$ cat config.mk
export PLATFORM = asap7
export DESIGN_NAME = stuff_or_data_lanes
export DESIGN_NICKNAME = d
export VERILOG_FILES = /design/src/rtl/stuff_or_data_pkg.sv /design/src/rtl/sod_lane_step.sv /design/src/rtl/stuff_or_data_lanes.sv
export SDC_FILE = /design/constraint.sdc
export NUM_CORES = 1
export LEC_CHECK = 0
export BUFFER_PORTS_ARGS = -buffer_cell BUFx2_ASAP7_75t_R
export CAP_MARGIN = 10
export CORE_MARGIN = 1.2
export CORE_UTILIZATION = 40
export CORNER = WC
export CTS_CLUSTER_DIAMETER = 5
export DETAILED_ROUTE_END_ITERATION = 16
export HOLD_SLACK_MARGIN = 8.0
export PLACE_DENSITY = 0.68
export SLEW_MARGIN = 30
export SYNTH_ARGS = -nofsm -noshare
export SYNTH_HDL_FRONTEND = slang
export SYNTH_HIERARCHICAL = 1
export SYNTH_MINIMUM_KEEP_SIZE = 0
export SYNTH_SLANG_ARGS = --single-unit
export TNS_END_PERCENT = 20
$ cat constraint.sdc
# times in ps, capacitances in fF
create_clock -name clk -period 1478 [get_ports clk]
set_clock_uncertainty 20 [all_clocks]
set_input_delay 0 -clock clk [delete_from_list [all_inputs] [get_ports clk]]
set_output_delay 0 -clock clk [all_outputs]
set_load 1 [all_outputs]
$ cat src/rtl/stuff_or_data_pkg.sv
// stuff_or_data_pkg: shared state enum, legal lane counts and LANES elaboration check.
package stuff_or_data_pkg;
   typedef enum logic {IDLE, RUN} sod_state_e;
   localparam int LANES_MIN = 1;
   localparam int LANES_MID = 2;
   localparam int LANES_MAX = 4;
   function automatic bit lanes_ok(input int l);
      return l == LANES_MIN || l == LANES_MID || l == LANES_MAX;
   endfunction
endpackage

$ cat src/rtl/sod_lane_step.sv
// sod_lane_step: one slot of the stuff/data accumulator; chained once per lane.
module sod_lane_step #(
   parameter int MPT_W = 8
) (
   input  logic [MPT_W:0]   acc,
   input  logic [MPT_W-1:0] cm,
   input  logic [MPT_W-1:0] pm,
   input  logic             slot_ok,
   output logic             ds,
   output logic             lane_vld,
   output logic [MPT_W:0]   acc_next
);
   logic [MPT_W:0] t;
   logic           ge;
   assign t        = acc + {1'b0, cm};
   assign ge       = t >= {1'b0, pm};
   assign ds       = slot_ok & ge;
   assign lane_vld = slot_ok;
   assign acc_next = !slot_ok ? acc : ge ? t - {1'b0, pm} : t;
endmodule

$ cat src/rtl/stuff_or_data_lanes.sv
// stuff_or_data_lanes: spreads cm data slots evenly over pm payload slots, LANES slots per beat.
// Define SOD_ERR_FLAGS_EN to add err_sof_early/err_sof_late and frame restart on sof_in in RUN.
module stuff_or_data_lanes
   import stuff_or_data_pkg::*;
#(
   parameter int MPT_W = 8,
   parameter int LANES = 1
) (
   input  logic             clk,
   input  logic             rst_n,
   input  logic [MPT_W-1:0] pm,
   input  logic [MPT_W-1:0] cm,
   input  logic             sof_in,
   input  logic             valid_in,
   output logic             sof_out,
   output logic             valid_out,
   output logic [LANES-1:0] ds,
   output logic [LANES-1:0] lane_vld,
   output logic             eof_out,
   output logic             cfg_err
`ifdef SOD_ERR_FLAGS_EN
   ,
   output logic             err_sof_early,
   output logic             err_sof_late
`endif
);
   generate
      if (!lanes_ok(LANES)) begin : g_bad_lanes
         $error("stuff_or_data_lanes: LANES must be 1, 2 or 4");
      end
   endgenerate

`ifdef SOD_ERR_FLAGS_EN
   localparam bit RESTART = 1'b1;
`else
   localparam bit RESTART = 1'b0;
`endif

   sod_state_e       state;
   logic [MPT_W-1:0] pm_r, cm_r;
   logic [MPT_W:0]   acc, cnt;
   logic [MPT_W:0]   acc_c [0:LANES];
   logic [LANES-1:0] ds_c, vld_c;
   logic             cfg_ok, sof_take, beat, last;

   assign cfg_ok   = pm != '0 && cm <= pm;
   assign sof_take = sof_in && (state == IDLE || RESTART);
   assign beat     = valid_in && state == RUN && !sof_take;
   assign last     = cnt + (MPT_W+1)'(LANES) >= {1'b0, pm_r};
   assign acc_c[0] = acc;

   for (genvar k = 0; k < LANES; k++) begin : g_lane
      sod_lane_step #(.MPT_W(MPT_W)) u_step (
         .acc      (acc_c[k]),
         .cm       (cm_r),
         .pm       (pm_r),
         .slot_ok  (cnt + (MPT_W+1)'(k + 1) <= {1'b0, pm_r}),
         .ds       (ds_c[k]),
         .lane_vld (vld_c[k]),
         .acc_next (acc_c[k+1])
      );
   end

   always_ff @(posedge clk or negedge rst_n) begin
      if (!rst_n) begin
         state     <= IDLE;
         pm_r      <= '0;
         cm_r      <= '0;
         acc       <= '0;
         cnt       <= '0;
         sof_out   <= 1'b0;
         cfg_err   <= 1'b0;
         valid_out <= 1'b0;
         ds        <= '0;
         lane_vld  <= '0;
         eof_out   <= 1'b0;
`ifdef SOD_ERR_FLAGS_EN
         err_sof_early <= 1'b0;
         err_sof_late  <= 1'b0;
`endif
      end else begin
         sof_out   <= sof_take && cfg_ok;
         cfg_err   <= sof_take && !cfg_ok;
         valid_out <= beat;
         ds        <= beat ? ds_c : '0;
         lane_vld  <= beat ? vld_c : '0;
         eof_out   <= beat && last;
`ifdef SOD_ERR_FLAGS_EN
         err_sof_early <= sof_in && state == RUN;
         err_sof_late  <= valid_in && !sof_in && state == IDLE;
`endif
         if (sof_take) begin
            state <= cfg_ok ? RUN : IDLE;
            if (cfg_ok) begin
               pm_r <= pm;
               cm_r <= cm;
               acc  <= '0;
               cnt  <= '0;
            end
         end else if (beat) begin
            acc <= acc_c[LANES];
            cnt <= cnt + (MPT_W+1)'(LANES);
            if (last) state <= IDLE;
         end
      end
   end
endmodule

==> Yosys cells after proc, flatten, opt, wreduce, memory -nomap -nowiden <==
Index checks and enable logic that the tools add are counted.
{ "totals": {"reg_bits": 41, "latchBits": 0, "mem_bits_rw": 0, "mem_bits_ro": 0, "in_bits": 20, "out_inout_bits": 6, "elab_cells": 51, "memories": 0} }
{ "op_classes": {"n_addsub": 3, "multipliers": 0, "div": 0, "n_lt_le_gt_ge": 4, "eq_ne": 1, "n_shift": 0, "muxes": 13, "n_bitwise": 2, "n_reduce_logical": 17} }
{ "op_table": {"columns": ["operator", "n"], "rows": [
  ["2-to-1 mux 9 bit", 7],
  ["greater-or-equal comparator 9 x 8 -> 1 bit", 2],
  ["adder 9 x 1 -> 9 bit, second input constant", 1],
  ["adder 9 x 8 -> 9 bit", 1],
  ["<= comparator 9 x 8 -> 1 bit", 1],
  ["subtractor 9 x 8 -> 9 bit", 1],
  ["<= comparator 8 bit", 1],
  ["nonzero test 8 bit", 1],
  ["logical AND 1 bit", 7],
  ["2-to-1 mux 1 bit", 6],
  ["AND reduction 2 bit", 3],
  ["nonzero test 2 bit", 3],
  ["AND reduction 3 bit", 1],
  ["logical NOT 1 bit", 2],
  ["!= test 2 bit, second input constant", 1],
  ["bitwise AND 1 bit", 1],
  ["NOT 1 bit", 1]
]} }

==> Longest topological paths before layout <==
{ "depth": {"word_depth": 6, "depth_mapped": 19, "ltp_nobuf": 17} }

==> By module <==
Netlist, hierarchy kept.
{ "by_module_without_submodules": {"columns": ["module", "instances", "cells_each", "area_each_um2", "seq_area_each_um2"], "rows": [
  ["stuff_or_data_lanes", 1, 292, 38.564, 15.542],
  ["sod_lane_step", 1, 155, 17.423, 0.000]
]} }

==> Least setup slack after synthesis <==
Ideal clock, no wire load.
{ "synth_timing": {"path_type": "reg2reg", "start": "register acc[0]", "end": "register acc[7]", "setup_ps": 33.3, "arrival_ps": 959.3, "required_time_ps": 1424.7, "setup_slack_ps": 465.5, "path_stages_with_launch": 20, "path_buffers": 2, "synth_period_minus_slack_ps": 1012.5, "cell_sequence": "DFFASRHQNx1 > INVx1 > AND2x2 > FAx1 > FAx1 > INVx1 > FAx1 > FAx1 > OR3x1 > OA21x2 > AO33x2 > AND4x1 > OA31x2 > OA31x2 > NAND2x2 > BUFx6f > AND4x1 > AO221x2 > AO32x1 > BUFx2"} }
{ "synth_rtl": {"columns": ["element", "line", "text"], "rows": [
  ["from (decl)", "stuff_or_data_lanes.sv:41", "logic [MPT_W:0] acc, cnt;"],
  ["from (signal assigned)", "stuff_or_data_lanes.sv:101", "acc <= acc_c[LANES];"]
]} }

==> impl_metrics.json <==
{
  "outcome": "finished clean",
  "async_reset_ff_share_pct": 100,
  "syn_inst": 447,
  "end_kind": "register",
  "r2r_start": "acc[0]$_DFFE_PN0P_",
  "synth_area_sq_um": 56.0,
  "dieWidth_microns": 14.2,
  "num_rows": 43,
  "gp_congestion": 0.579,
  "drv_cap": 0,
  "critPathKind": "register to register",
  "die-area_sq_um": 202,
  "vias": 4373,
  "netlist_top_cells_area": "DFFASRHQNx1, INVx1, OA21x2",
  "hold_path.class": "input pin to async pin",
  "dr_wl_m4_microns": 95,
  "clockBufferDepth": 2,
  "wl_m3_microns": 586,
  "fin_setup_tns_ps": 0,
  "yosysWarnings": 33,
  "design.portCount": 26,
  "synth_top_area_share_pct": 27.8,
  "slew_violations": 0,
  "initial_utilization_pct": 41.0,
  "post-synth-top-count-cell": "INVx1",
  "ys_ff_latch": 41,
  "grt_pass1_vias": 3984,
  "fin_crit_sh_pct": 70.8,
  "grt_usage_pct": 7.13,
  "fin_crit_ps": 1047,
  "clock_latency_ps": 83,
  "hold_viol_final": 0,
  "cp-startpoint": "acc[0]$_DFFE_PN0P_",
  "wire_per_inst_microns": 1.79,
  "drive_above_1_share_pct": 43.6,
  "place_inst": 564,
  "p_leak_uw": 0.622,
  "numPortBuffers": 25,
  "nFillCells": 712,
  "cts-buffers-inserted": 5,
  "peakVddDrop_uv": 1470,
  "via_per_inst": 6.84,
  "clock-sinks": 41,
  "total_power_uw": 320,
  "final_core_util_pct": 47.4,
  "root_buffer": "BUFx4",
  "setup_violations": 0,
  "wirelength_microns": 1150,
  "die_height_microns": 14.2,
  "layout.nets": 576,
  "ys_seq_area_share_pct": 27.8,
  "rsz0062_at_grt": "no",
  "firstDrtPassIters": 4,
  "worstMarginPinSlew_ps": 198,
  "fmax_ghz": 0.955,
  "fin_hold_ws_ps": 6.48,
  "wl_m2_microns": 448,
  "drtIter0Drc": 112,
  "htree_levels": 2,
  "worstPathArrival_ps": 1080,
  "final_cells": 639,
  "grt_remaining_overflow": 0,
  "grt_pass1_wl_microns": 1870,
  "cts_setup_buffers": 0,
  "worst-path-max-fanout": 11,
  "cp-start-kind": "register",
  "synthFlopType": "DFFASRHQNx1",
  "required_ps": 1512,
  "synth.largest_area_cell": "DFFASRHQNx1",
  "postRouteAntennaNets": 0,
  "maxSlewHeadroom_pct": 38.0,
  "synth_commonest_cells": "INVx1, DFFASRHQNx1, AND2x2, OR3x1, OA21x2",
  "area_delta_synth_final_pct": 15.7,
  "cts_tree": "done",
  "clkTransAtPathRegs_ps": 40,
  "coreArea_sq_um": 137,
  "drc_errors": 0,
  "grt_max_degree": 22,
  "avgSynthCellArea_sq_um": 0.125,
  "hpwl_microns": 823,
  "ys_types": 44,
  "power_density_nw_per_um2": 4940,
  "n_antenna_cell": 0
}
cell type report:
type / instances / area, sq um / area share, %
clock buffer: 7 / 0.889 / 1.37
clock inverter: 1 / 0.102 / 0.158
inverter: 70 / 3.06 / 4.73
multi-input combinational: 296 / 33.8 / 52.1
sequential: 41 / 15.5 / 24.0
tap: 86 / 2.51 / 3.87
tie: 41 / 1.79 / 2.77
timing repair buffer: 97 / 7.10 / 11.0
kinds of logic after synthesis:
logic type	Yosys count	synth area share [%]
AND/OR/NAND/NOR	134	22.2
other	1	0.0781
flip-flops	41	27.8
AO/OA/AOI/OAI	125	27.7
adder cells (fa/ha/maj)	13	3.57
buffers and inverters	109	11.8
XOR/XNOR	24	6.88
registers in the layout (all words and copies together), names as in the netlist:
register,cells
valid_out,1
sof_out,1
eof_out,1
lane_vld,1
cnt,9
acc,9
pm_r,8
cfg_err,1
cm_r,8
state,1
ds,1
cells in the final DEF (no fill, tap or decap), types with 5 or more instances in the layout:
master	count
BUFx2	95
NAND2x1	11
OA21x2	30
AND3x1	14
OA211x2	7
OR4x1	6
DFFASRHQNx1	41
OR2x2	8
AND2x2	31
AO32x1	14
OA31x2	6
TIEHIx1	41
AO221x1	6
BUFx4	5
XOR2x2	8
MAJx2	9
XNOR2x2	16
OAI21x1	9
OR3x1	31
NOR2x1	10
AND4x1	11
AO21x1	24
INVx1	70
per-layer routing:
metal  vias to the layer above  global-route usage [%]  share of wire [%]
M7                           -                       0                  0
M2                        2438                    16.1                 39
M3                         217                    15.4                 51
M6                           0                       0                  0
M4                          15                    1.58                8.3
M5                           0                    1.32                1.5
M1                        1703                       -                  -
report_power, final:
part	total (uW)	internal [uW]	switching [uW]
combinational	254	142	112
clock	18.3	9.13	9.17
sequential	47.4	39.1	8.22
total	320	190	129
worst paths after layout:
check                                            to  slack, ps  cells after the start
worst max-delay path             acc[7]$_DFFE_PN0P_        431                     17
max in group asynchronous       cm_r[3]$_DFFE_PN0P_       1385                      5
min in group clk                pm_r[6]$_DFFE_PN0P_         13                      5
worst max register to register   acc[7]$_DFFE_PN0P_        431                     17
worst min-delay path             acc[1]$_DFFE_PN0P_          6                      5
worst min register to register   cnt[8]$_DFFE_PN0P_         80                      1
worst max-delay path: stages, from the launching register on:
cell and delay, ps:
DFFASRHQNx1 91, INVx1 44, AND2x2 48, FAx1 130
FAx1 63, INVx1 33, FAx1 55, FAx1 72
OR3x1 59, AO21x1 35, AO33x2 59, AND4x1 38
OA31x2 41, OA31x2 55, NAND2x2 49, AND4x1 54
AO221x2 32, AO32x1 36
through the flow:
step,area (sq um),setup WS (ps)
CTS,64.8,434
finish,64.8,431
floorplan,57.7,465
detailed placement,58.9,438
global placement,58.7,453
global route,64.8,392
repair_timing:
item / in CTS / in global routing
hold buffers: 67 / 0
resized for setup: 0 / 0
hold endpoints to repair: 55 / 0
(Power assumes the default switching activity.)
